$ cat config.mk
export PLATFORM = ihp-sg13g2
export DESIGN_NAME = fft_adc_loader
export DESIGN_NICKNAME = d
export VERILOG_FILES = /design/src/rtl/fft_adc_loader.sv
export SDC_FILE = /design/constraint.sdc
export NUM_CORES = 1
export LEC_CHECK = 0
export BUFFER_PORTS_ARGS = -buffer_cell sg13g2_buf_2
export CORE_MARGIN = 20
export CORE_UTILIZATION = 23
export DETAILED_ROUTE_END_ITERATION = 8
export GPL_TIMING_DRIVEN = 0
export PLACE_DENSITY = 0.46
export RECOVER_POWER = 25
export SLEW_MARGIN = 10
export SYNTH_ARGS = -nofsm -noshare
export SYNTH_HDL_FRONTEND = slang
export SYNTH_SLANG_ARGS = --single-unit
$ cat constraint.sdc
create_clock -name iCLK -period 1.9 [get_ports iCLK]
set_clock_uncertainty 0.05 [all_clocks]
set_input_delay 0.38 -clock iCLK [delete_from_list [all_inputs] [get_ports iCLK]]
set_output_delay 0.38 -clock iCLK [all_outputs]
set_load 0.03 [all_outputs]
$ cat src/rtl/fft_adc_loader.sv
// -----------------------------------------------------------------------------
// fft_adc_loader
//
// Streams one frame of ADC samples into the FFT's banked input RAM, then
// launches the transform and waits for it to complete.
//
// Build option:
//   FFT_LOAD_OFFSET_EN  when defined, adds iOFFSET and writes the sample taken
//                       as unsigned minus iOFFSET, saturated to D_BIT-1 bits
//                       signed. When undefined, samples pass through unchanged.
//
// Parameters:
//   N       frame length (power of 2, multiple of BANKS)
//   BANKS   RAM bank count (power of 2)
//   D_BIT   FFT datapath width; samples and write data are D_BIT-1 bits
//   A_BIT   per-bank address width, log2(N/BANKS)
//   ORDER   0 = bank-major fill, 1 = interleaved fill
//   SETTLE  idle cycles between the last RAM write and oFFT_START (0..15)
//
// Ports:
//   iCLK        clock, rising edge
//   iRESET      synchronous active-low reset
//   iARM        request capture of one frame (sampled only in IDLE)
//   iADC_DATA   ADC sample (signed)
//   iADC_VALID  sample valid
//   oADC_READY  high exactly while loading
//   iOFFSET     unsigned DC offset (FFT_LOAD_OFFSET_EN only)
//   oDATA       write data shared by all banks
//   oADDR_WR    packed per-bank write addresses, bank b at [b*A_BIT +: A_BIT]
//   oWE         per-bank write enable, one-hot or zero
//   oFFT_START  one-cycle launch pulse
//   iFFT_RDY    FFT complete (level)
//   oBUSY       high whenever not idle
//   oDONE       one-cycle pulse when the frame's FFT completes
//   oOVERRUN    sticky: a sample arrived while the loader could not take it
// -----------------------------------------------------------------------------
module fft_adc_loader #(
  parameter int N      = 4096,
  parameter int BANKS  = 4,
  parameter int D_BIT  = 16,
  parameter int A_BIT  = $clog2(N / BANKS),
  parameter int ORDER  = 0,
  parameter int SETTLE = 2
) (
  input  logic                   iCLK,
  input  logic                   iRESET,
  input  logic                   iARM,
  input  logic [D_BIT-2:0]       iADC_DATA,
  input  logic                   iADC_VALID,
  output logic                   oADC_READY,
`ifdef FFT_LOAD_OFFSET_EN
  input  logic [D_BIT-2:0]       iOFFSET,
`endif
  output logic [D_BIT-2:0]       oDATA,
  output logic [BANKS*A_BIT-1:0] oADDR_WR,
  output logic [BANKS-1:0]       oWE,
  output logic                   oFFT_START,
  input  logic                   iFFT_RDY,
  output logic                   oBUSY,
  output logic                   oDONE,
  output logic                   oOVERRUN
);

  localparam int KW    = $clog2(N);
  localparam int BW    = (BANKS > 1) ? $clog2(BANKS) : 1;
  localparam int DEPTH = N / BANKS;

  typedef enum logic [2:0] {
    S_IDLE,
    S_LOAD,
    S_SETTLE,
    S_START,
    S_WAIT,
    S_DONE
  } state_t;

  state_t          state;
  logic [KW-1:0]   k;           // index of the next sample within the frame
  logic [3:0]      settle_cnt;
  logic            wait_first;  // first WAIT cycle: RDY may still be stale

  logic [BW-1:0]    wr_bank;
  logic [A_BIT-1:0] wr_addr;
  logic [D_BIT-2:0] wr_data;

  // Bank/address of sample k. Both divisors are powers of two, so this
  // reduces to bit selects of k.
  // NOTE: every combinational output gets a value on every path (defaults or
  // complete if/else); a path that leaves one unassigned infers a latch.
  always_comb begin
    if (ORDER == 0) begin
      wr_bank = BW'(int'(k) / DEPTH);
      wr_addr = A_BIT'(int'(k) % DEPTH);
    end else begin
      wr_bank = BW'(int'(k) % BANKS);
      wr_addr = A_BIT'(int'(k) / BANKS);
    end
  end

`ifdef FFT_LOAD_OFFSET_EN
  // Offset removal, one bit wider than the sample so the difference of two
  // unsigned D_BIT-1 values cannot overflow; then clamp back to D_BIT-1
  // signed.
  localparam logic signed [D_BIT-1:0] SAT_HI = D_BIT'((1 << (D_BIT - 2)) - 1);
  localparam logic signed [D_BIT-1:0] SAT_LO = D_BIT'(-(1 << (D_BIT - 2)));

  logic signed [D_BIT-1:0] diff;

  always_comb begin
    diff = signed'({1'b0, iADC_DATA}) - signed'({1'b0, iOFFSET});
    if (diff > SAT_HI) begin
      wr_data = SAT_HI[D_BIT-2:0];
    end else if (diff < SAT_LO) begin
      wr_data = SAT_LO[D_BIT-2:0];
    end else begin
      wr_data = diff[D_BIT-2:0];
    end
  end
`else
  always_comb begin
    wr_data = iADC_DATA;
  end
`endif

  // Single-process FSM; every output is a register updated alongside state.
  // NOTE: sequential state uses non-blocking assignments only, so every
  // register samples pre-edge values regardless of statement order.
  always_ff @(posedge iCLK) begin
    // NOTE: reset clears every register, including the write-port outputs,
    // so an abandoned frame leaves nothing asserted toward the RAM.
    if (!iRESET) begin
      state      <= S_IDLE;
      k          <= '0;
      settle_cnt <= '0;
      wait_first <= 1'b0;
      oADC_READY <= 1'b0;
      oDATA      <= '0;
      oADDR_WR   <= '0;
      oWE        <= '0;
      oFFT_START <= 1'b0;
      oBUSY      <= 1'b0;
      oDONE      <= 1'b0;
      oOVERRUN   <= 1'b0;
    end else begin
      // Write port and pulses are idle unless a state below drives them.
      oWE        <= '0;
      oADDR_WR   <= '0;
      oDATA      <= '0;
      oFFT_START <= 1'b0;
      oDONE      <= 1'b0;

      case (state)
        S_IDLE: begin
          if (iARM) begin
            state      <= S_LOAD;
            k          <= '0;
            settle_cnt <= '0;
            oOVERRUN   <= 1'b0;
            oADC_READY <= 1'b1;
            oBUSY      <= 1'b1;
          end
        end

        S_LOAD: begin
          // oADC_READY is high throughout LOAD, so VALID alone is the accept.
          if (iADC_VALID) begin
            oWE                                <= BANKS'(1) << wr_bank;
            oADDR_WR[wr_bank*A_BIT +: A_BIT]   <= wr_addr;
            oDATA                              <= wr_data;
            k                                  <= k + 1'b1;
            if (k == KW'(N - 1)) begin
              k          <= '0;
              settle_cnt <= '0;
              oADC_READY <= 1'b0;
              state      <= (SETTLE == 0) ? S_START : S_SETTLE;
            end
          end
        end

        S_SETTLE: begin
          if (settle_cnt == 4'(SETTLE - 1)) begin
            state <= S_START;
          end else begin
            settle_cnt <= settle_cnt + 1'b1;
          end
        end

        S_START: begin
          oFFT_START <= 1'b1;
          wait_first <= 1'b1;
          state      <= S_WAIT;
        end

        S_WAIT: begin
          wait_first <= 1'b0;
          if (!wait_first && iFFT_RDY) begin
            oDONE <= 1'b1;
            state <= S_DONE;
          end
        end

        S_DONE: begin
          oBUSY <= 1'b0;
          state <= S_IDLE;
        end

        default: begin
          oBUSY      <= 1'b0;
          oADC_READY <= 1'b0;
          state      <= S_IDLE;
        end
      endcase

      // A sample offered while the frame is sealed is lost; flag it until the
      // next capture is armed.
      if (iADC_VALID && (state inside {S_SETTLE, S_START, S_WAIT})) begin
        oOVERRUN <= 1'b1;
      end
    end
  end

endmodule
* Yosys cells after proc, flatten, opt, wreduce, memory -nomap -nowiden
Index checks and enable logic that the tools add are counted.
** Operators by class
- $add $sub $neg :: 3
- Multipliers :: 1
- Eq/ne operators :: 13
- Shifts and indexed selects :: 3
- Multiplexer cells :: 26
- Bitwise gates (word level) :: 3
- Reductions and logical operators :: 20
** Operators with widths (number)
- AND 40 bit :: 1
- variable shift 10 x 34 -> 40 bit, first input constant :: 1
- variable part select 10 x 34 -> 40 bit :: 1
- two-way mux 12 bit :: 3
- negation 6 -> 34 bit :: 1
- case mux 12 bit (2 select lines) :: 1
- two-way mux 4 bit :: 4
- two-way mux 3 bit :: 5
- case mux 3 bit (5 select lines) :: 1
- adder 12 x 1 -> 12 bit, second input constant :: 1
- == test 12 bit, second input constant :: 1
- != test 2 bit, second input constant :: 6
- case mux 4 bit (3 select lines) :: 1
- AND reduction 5 bit :: 2
- two-way mux 1 bit :: 8
- nonzero test 2 bit :: 4
- OR reduction 4 bit :: 2
- == test 3 x 2 -> 1 bit, second input constant :: 2
- == test 3 bit, second input constant :: 2
- AND reduction 2 bit :: 3
- AND reduction 3 bit :: 2
- nonzero test 3 bit :: 2
- multiplier 2 x 3 -> 5 bit, second input constant :: 1
- adder 4 x 1 -> 4 bit, second input constant :: 1
- other kinds (10) :: 13
** Storage, ports and cells
- Register bits after elaboration :: 84
- Input port bits :: 20
- Output and inout bits :: 64
- Word-level logic and storage cells :: 81

* Longest topological paths before layout
Gate-level depths: netlist of the first run.
- Depth after elaboration :: 5
- Mapped depth :: 7
- Depth with buffers taken out :: 5

* Worst setup path before layout of the first run
No wires, ideal clock.
- Path type :: input -> register
- Start point :: input port iRESET
- End point :: register oADDR_WR[18]
- Arrival :: 1.041 ns
- Data required time :: 1.733 ns
- Slack :: 0.692 ns
- Cell stages on the path :: 6
- Buffers on the path :: 1
- Cells stage by stage :: nand2b_2 nor3_2 nor2b_1 and2_1 buf_8 and2_1
** On the way
- Word-level cells in the longest chain between the ends :: 1
** Ends and longest elaborated chain
- start, declared :: RTL line 46 : input logic iRESET,
- AND reduction 3 bit (no source line)
- end signal, assigned by index :: RTL line 168 : oADDR_WR[wr_bank*A_BIT +: A_BIT] <= wr_addr;
- end, declared :: RTL line 55 : output logic [BANKS*A_BIT-1:0] oADDR_WR,
Every way passes these cells.
A chain may end at the register's enable or synchronous reset.

* Worst setup path after layout of the first run
- Start point :: register state[2]
- End point :: register oADDR_WR[24]
** On the way
- Word-level cells in the longest chain between the ends :: 2
** Ends and longest elaborated chain
- start, declared :: RTL line 77 : state_t state;
- start signal, assigned :: RTL line 175 : state <= (SETTLE == 0) ? S_START : S_SETTLE;
- == test 3 x 1 -> 1 bit :: RTL line 152 : case (state)
- AND reduction 3 bit (no source line)
Every way passes these cells.

==> results.txt, run 1 <==
outcome - finished, violations left
failing checks - fanout limit
largest net degree at the start of global routing - 17
Slew @ Worst Pin - 0.203 ns
Worst Path Max Fanout - 8
Worst Setup SP - state[2]$_SDFFE_PN0P_
CTS tree - built
CTS buffer count - 17
clock tree buffer depth - 2
Startpoint Class - register
register area share after synthesis - 0.691
Hold WC Path Type - input pin to register
Top Ports - 84
setup TNS - 0 ns
final net count - 494
clock net sink count - 84
first-pass GRT wire length - 17100 µm
die area - 40400 µm²
count leader, synth - dfrbpq_1
top cells by area, synth - dfrbpq_1 (69%), and2_1 (9.1%), nor2_1 (2.6%)
mapped cell area - 5950 µm²
warnings from Yosys - 1
total wire length - 11300 µm
WP data required - 2.02 ns
distinct cell type count after synthesis - 31
initial DRC count - 55
post-CTS setup buffers - 0
most frequent cells after synthesis - dfrbpq_1 (84), and2_1 (60), nor2_1 (21)
Critical Path AT - 1.78 ns
nature of the critical path endpoint - register
num rows - 41
# diodes - 0
initial core utilization - 0.240
post-route ant nets - 0
unrepaired setup endpoints after global routing - false
cts repair resizes - 0
Worst-Skew Late Latency - 0.29 ns
root buf cell - buf_8
Final Setup Violations - 0
Total GRT Usage - 0.0395
vias in the first global route - 2399
Reg2Reg Depth - 9
Die Ht - 201 µm
DRT Pass-1 Iters - 3
Mean Syn Cell Area - 21.5 µm²
Hold Violations, Final - 0
Leak Pwr - 1080 nW
drt wl/cell - 23.4 µm
hold_buf cts - 0
Well-Tap Cells - 0
max-slew violations - 0
Max H-tree Level - 4
synthesized flop and latch total - 84
via count - 2244
top cell type's share of synthesized area - 0.691
Max-Cap Viols - 0
Tcrit/Tclk final - 0.874
crit path kind - register to register
global route overflow - 0
Die X - 201 µm
reg2reg start - state[2]$_SDFFE_PN0P_
dominant cell type by area after synthesis - dfrbpq_1
Fmax - 0.602 GHz
area of the core - 24800 µm²
Syn Inst Count - 277
post-layout min period - 1.66 ns
HP Start - iADC_DATA[10]
Max IR drop VDD - 4090 µV
routability cong. - 0.463
Relative slew margins - 0.919
pins over their fanout limit - 1
Worst Hold Depth - 2
post-detail-place hpwl - 8950 µm
# DRC - 0
share of cells above drive strength 1 - 0.159
Min Hold Slack - 0.185 ns
Main synth FF type - dfrbpq_1
Area Overhead vs Synth - 36.8%
Worst-path clk slew - 0.03 ns
Vias/cell - 4.64
buffers added on ports - 83
Pwr Density - 579 nW/µm²
initial antenna violation count - 0
final timing paths:
path	slack, ns	end
min	0.19	oDATA[10]$_SDFF_PN0_
max	0.24	oADDR_WR[24]$_SDFF_PN0_
min reg2reg	0.26	oADC_READY$_SDFFE_PN0P_
max reg2reg	0.24	oADDR_WR[24]$_SDFF_PN0_
final cells by class:
| type | instances | area [µm²] |
|---|---|---|
| Sequential cell | 84 | 4120 |
| Multi-Input combinational cell | 174 | 1660 |
| Buffer | 11 | 134 |
| Timing Repair Buffer | 95 | 778 |
| Inverter | 7 | 38.1 |
| Fill cell | 1661 | 16700 |
| Clock inverter | 12 | 65.3 |
| Clock buffer | 17 | 749 |
| Tie cell | 84 | 610 |
stage by stage:
step	power (W)	instance area (µm²)	util	worst slack, ns	instances
after floorplan	0.00278	6560	-	0.692	360
after global placement	0.00288	7310	0.294	0.399	443
after detailed placement	0.00291	7400	0.298	0.170	455
after CTS	0.00478	8210	0.330	0.167	484
after global routing	0.00489	8150	0.328	0.0518	484
final	0.00472	8150	0.328	0.240	484
power breakdown:
group,switching (W),internal [W]
clock network,0.000570,0.00128
logic,0.000233,0.000124
registers,0.0000236,0.00249
total,0.000827,0.00389
sequential cells by signal, summed over array words and instances, names as in the netlist:
signal and cells:
oDATA 15, state 3, oDONE 1, wait_first 1, settle_cnt 4, oBUSY 1
oFFT_START 1, oOVERRUN 1, oADDR_WR 40, oADC_READY 1, oWE 4, k 12
logic make-up (layout without fill, tap and decap cells):
| family | count (synthesis) | after routing | synth area share |
|---|---|---|---|
| simple gates | 134 | 134 | 0.203 |
| xor+xnor | 12 | 12 | 0.0293 |
| buf+inv | 18 | 142 | 0.0293 |
| mux | 1 | 1 | 0.00305 |
| flops | 84 | 84 | 0.691 |
| compound gates | 27 | 27 | 0.0427 |
| other cells | 1 | 84 | 0.00122 |
layout by cell type, fill, tap and decap left out, types with 2 or more instances in the layout:
cell      netlist  routed
dfrbpq_1       84      84
tiehi           1      84
and2_1         60      60
buf_2           4      52
buf_1           4      51
nor2_1         21      21
inv_1           7      19
nand2_1        18      18
buf_16          0      16
o21ai_1        13      13
a21oi_1        11      11
nand3_1         7       7
xnor2_1         6       6
xor2_1          6       6
buf_8           3       4
nand2b_1        4       4
and3_1          4       4
nand4_1         4       4
nor2b_1         3       3
and3_2          2       2
and4_1          2       2
nor3_1          2       2
a22oi_1         2       2
per-layer routing:
| metal | track usage | vias up | wire length [µm] |
|---|---|---|---|
| Metal1 | - | 1297 | - |
| Metal2 | 0.102 | 939 | 6390 |
| Metal3 | 0.0599 | 8 | 4860 |
| Metal4 | 0.000554 | 0 | 71 |
| Metal5 | 0 | - | 0 |
critical path: stages (launching register included):
cell	delay, ns
dfrbpq_1	0.18
buf_8	0.08
buf_1	0.13
nand2b_2	0.17
nor3_2	0.14
buf_1	0.18
and3_2	0.18
buf_2	0.10
buf_1	0.19
and2_1	0.13
(Power assumes the default switching activity.)
==> run 2: changes to the inputs <==
- clock period: 1.9 -> 1.79 ns (I/O delays scaled with it)
==> results.txt, run 2 (synthesis results as in run 1) <==
pins over their fanout limit - 1
worst reg2reg path endpoint - oADDR_WR[24]$_SDFF_PN0_
Metal4 wire len - 71 µm
global route overflow - 0
Metal3 routed WL - 4860 µm
# diodes - 0
DRT Pass-1 Iters - 3
Max-Cap Viols - 0
num rows - 41
max FFs per register - 40
crit path cell chain - buf_8, buf_1, nand2b_2, nor3_2, buf_2, and3_2, buf_2, buf_1, and2_1
max-slew violations - 0
outcome - finished, violations left
initial DRC count - 60
initial antenna violation count - 0
reg2reg start - state[2]$_SDFFE_PN0P_
Hold Violations, Final - 0
Worst Hold Depth - 2
Area Overhead vs Synth - 36.9%
drt wl/cell - 23.4 µm
via count - 2242
setup TNS - 0 ns
initial core utilization - 0.240
max incr delay on CP - 0.19 ns
slowest CP cell - buf_1
first-pass GRT wire length - 17100 µm
Largest regs - oADDR_WR (40), oDATA (15), k (12)
Die Ht - 201 µm
Reg2Reg Depth - 9
Die X - 201 µm
Pwr Density - 614 nW/µm²
Worst-Skew Late Latency - 0.29 ns
root buf cell - buf_8
Critical Path AT - 1.74 ns
Min Hold Slack - 0.163 ns
cts repair resizes - 0
Worst-path clk slew - 0.03 ns
post-route ant nets - 0
Well-Tap Cells - 0
largest register by flop count - oADDR_WR
failing checks - fanout limit
hold_buf cts - 0
Highest Signal Layer - Metal4
Final Setup Violations - 0
post-detail-place hpwl - 8950 µm
Vias/cell - 4.63
# DRC - 0
post-CTS setup buffers - 0
Worst path top cell family by delay - buffers and inverters
Hold WC Path Type - input pin to register
vias in the first global route - 2399
CTS tree - built
total wire length - 11300 µm
most frequent cells in the layout - dfrbpq_1 (84), tiehi (84), and2_1 (60)
clock net sink count - 84
Leak Pwr - 1080 nW
crit path kind - register to register
final net count - 494
CTS buffer count - 17
area of the core - 24800 µm²
unrepaired setup endpoints after global routing - false
Slew @ Worst Pin - 0.203 ns
Critical path buffers and inverters - 5
post-layout min period - 1.61 ns
Tcrit/Tclk final - 0.900
buffers added on ports - 83
Worst Path Max Fanout - 8
R2R Setup Slk - 0.18 ns
WL Metal2 - 6380 µm
Pwr Total - 0.00501 W
WP data required - 1.91 ns
Fmax - 0.620 GHz
Max IR drop VDD - 4350 µV
largest net degree at the start of global routing - 17
Relative slew margins - 0.919
die area - 40400 µm²
clock tree buffer depth - 2
Top Ports - 84
routability cong. - 0.463
nature of the critical path endpoint - register
HP Start - iADC_DATA[10]
Startpoint Class - register
Fillers - 1661
Total GRT Usage - 0.0395
Max H-tree Level - 4
share of cells above drive strength 1 - 0.163
Worst Setup SP - state[2]$_SDFFE_PN0P_
Hold Path Sink - oDATA[10]$_SDFF_PN0_
-- run 2: cell types whose count changed in the layout (fill, tap and decap cells not counted) --
| cell | change |
|---|---|
| buf_1 | -2 |
| buf_2 | +2 |
-- run 2: where the power goes --
part | switching (W) | internal (W)
sequential | 0.0000251 | 0.00264
clock | 0.000605 | 0.00136
combinational | 0.000247 | 0.000133
total | 0.000877 | 0.00413
-- run 2: how the worst max path moves through the flow --
stage                              endpoint  slack (ns)  depth (start not counted)
detailed placement  oADDR_WR[23]$_SDFF_PN0_        0.06                          9
global route        oADDR_WR[24]$_SDFF_PN0_        0.02                          9
floorplan           oADDR_WR[18]$_SDFF_PN0_        0.60                          6
finish              oADDR_WR[24]$_SDFF_PN0_        0.18                          9
CTS                 oADDR_WR[24]$_SDFF_PN0_        0.06                          9
global placement     oADDR_WR[5]$_SDFF_PN0_        0.31                          7
-- run 2: through the flow --
step	area, µm²	cells	setup slack, ns	util
floorplan	6560	360	0.604	-
global placement	7310	443	0.311	0.294
detailed placement	7400	455	0.0602	0.298
CTS	8210	484	0.0568	0.330
global route	8150	484	0.0173	0.328
finish	8150	484	0.178	0.328
-- run 2: worst register-to-register path, delay by kind of cell, from the launching register on --
family                 cells  stage delay [ns]
and+or+nand+nor            4             0.60
buffers and inverters      5             0.65
DFF                        1             0.18
-- run 2: area by class of cell --
| class | instances | area, µm² | area share |
|---|---|---|---|
| Clock buffer | 17 | 749 | 0.0919 |
| Clock inverter | 12 | 65.3 | 0.00801 |
| Inverter | 7 | 38.1 | 0.00467 |
| Tie cell | 84 | 610 | 0.0748 |
| Sequential cell | 84 | 4120 | 0.505 |
| Multi-Input combinational cell | 174 | 1660 | 0.203 |
| Buffer | 11 | 134 | 0.0165 |
| Timing Repair Buffer | 95 | 782 | 0.0959 |
-- run 2: per-layer routing --
layer | track usage | vias to the layer above
Metal5 | 0 | -
Metal3 | 0.0599 | 8
Metal4 | 0.000554 | 0
Metal2 | 0.102 | 938
Metal1 | - | 1296
==> run 3: changes to the inputs <==
--- a/constraint.sdc
+++ b/constraint.sdc
@@ -4,2 +4,2 @@
 set_output_delay 0.358 -clock iCLK [all_outputs]
-set_load 0.03 [all_outputs]
+set_load 0.05 [all_outputs]
==> results.txt, run 3 (synthesis results as in run 1) <==
Final Setup Violations - 0
Max H-tree Level - 4
global route overflow - 0
Fmax - 0.620 GHz
share of cells above drive strength 1 - 0.163
reg2reg start - state[2]$_SDFFE_PN0P_
Max IR drop VDD - 4360 µV
Worst Hold Depth - 2
Core Util, Final - 0.328
Worst path top cell family by delay - buffers and inverters
pins over their fanout limit - 1
Worst-Skew Late Latency - 0.29 ns
buffers added on ports - 83
failing checks - fanout limit
num rows - 41
slowest CP cell - buf_1
CTS buffer count - 17
Critical path buffers and inverters - 5
routability cong. - 0.463
Pwr Total - 0.00504 W
setup TNS - 0 ns
crit path kind - register to register
Die Ht - 201 µm
Pwr Density - 618 nW/µm²
hold_buf cts - 0
outcome - finished, violations left
Final Instance Area - 8150 µm²
Min Hold Slack - 0.163 ns
drt wl/cell - 23.4 µm
Relative slew margins - 0.906
Reg2Reg Depth - 9
largest net degree at the start of global routing - 17
Worst Path Max Fanout - 8
total wire length - 11300 µm
Slew @ Worst Pin - 0.236 ns
Die X - 201 µm
crit path cell chain - buf_8, buf_1, nand2b_2, nor3_2, buf_2, and3_2, buf_2, buf_1, and2_1
Leak Pwr - 1080 nW
first-pass GRT wire length - 17100 µm
Startpoint Class - register
root buf cell - buf_8
Largest regs - oADDR_WR (40), oDATA (15), k (12)
max incr delay on CP - 0.19 ns
worst reg2reg path endpoint - oADDR_WR[24]$_SDFF_PN0_
Hold WC Path Type - input pin to register
Hold Path Sink - oDATA[10]$_SDFF_PN0_
max FFs per register - 40
Max-Cap Viols - 0
Tcrit/Tclk final - 0.900
nature of the critical path endpoint - register
dpl cell area - 7400 µm²
HP Start - iADC_DATA[10]
post-detail-place hpwl - 8950 µm
Total GRT Usage - 0.0395
WP data required - 1.91 ns
vias in the first global route - 2399
CTS tree - built
CP Depth - 9
initial DRC count - 60
Top Ports - 84
unrepaired setup endpoints after global routing - false
clock net sink count - 84
post-route ant nets - 0
die area - 40400 µm²
Vias/cell - 4.64
DRT Pass-1 Iters - 3
final net count - 494
clock tree buffer depth - 2
Hold Violations, Final - 0
area of the core - 24800 µm²
post-layout min period - 1.61 ns
initial antenna violation count - 0
Critical Path AT - 1.74 ns
# DRC - 0
R2R Setup Slk - 0.18 ns
most frequent cells in the layout - dfrbpq_1 (84), tiehi (84), and2_1 (60)
# diodes - 0
largest register by flop count - oADDR_WR
Worst-path clk slew - 0.03 ns
Area Overhead vs Synth - 36.9%
initial core utilization - 0.240
via count - 2244
max-slew violations - 0
Well-Tap Cells - 0
==> run 3: stage by stage <==
stage | cells | setup WS [ns]
6_report | 484 | 0.178
5_1_grt | 484 | 0.0173
4_1_cts | 484 | 0.0568
3_5_place_dp | 455 | 0.0602
3_3_place_gp | 443 | 0.311
2_1_floorplan | 360 | 0.604
==> run 3: final cells by class <==
class / count / area, µm²
Timing Repair Buffer: 95 / 782
Buffer: 11 / 134
Sequential cell: 84 / 4120
Fill cell: 1663 / 16700
Inverter: 7 / 38.1
Clock buffer: 17 / 749
Multi-Input combinational cell: 174 / 1660
Clock inverter: 12 / 65.3
Tie cell: 84 / 610
==> run 3: power by group <==
| part | internal, W | total (W) | switching [W] |
|---|---|---|---|
| combinational | 0.000133 | 0.000409 | 0.000276 |
| clock | 0.00136 | 0.00196 | 0.000606 |
| sequential | 0.00264 | 0.00267 | 0.0000251 |
| total | 0.00413 | 0.00504 | 0.000908 |
==> run 3: what timing repair did <==
action / in CTS / in global routing
setup buffers: 0 / 0
endpoints found under the hold margin: 0 / 0
gates resized for setup: 0 / 1
endpoints found under the setup margin: 0 / 14
==> run 3: worst register-to-register path: stages, from the launching register on <==
cell      delay, ns
dfrbpq_1       0.18
buf_8          0.08
buf_1          0.13
nand2b_2       0.17
nor3_2         0.14
buf_2          0.15
and3_2         0.16
buf_2          0.10
buf_1          0.19
and2_1         0.13
==> run 3: worst max-delay path by stage <==
stage                                     start                      end
after detailed placement  state[2]$_SDFFE_PN0P_  oADDR_WR[23]$_SDFF_PN0_
after CTS                 state[2]$_SDFFE_PN0P_  oADDR_WR[24]$_SDFF_PN0_
final                     state[2]$_SDFFE_PN0P_  oADDR_WR[24]$_SDFF_PN0_
after floorplan                          iRESET  oADDR_WR[18]$_SDFF_PN0_
after global routing      state[2]$_SDFFE_PN0P_  oADDR_WR[24]$_SDFF_PN0_
after global placement               iADC_VALID   oADDR_WR[5]$_SDFF_PN0_
==> run 3: per-layer routing <==
layer   vias up  wire length [µm]  track usage
Metal1     1296                 -            -
Metal2      940              6390        0.102
Metal3        8              4860       0.0599
Metal4        0                71     0.000554
Metal5        -                 0            0
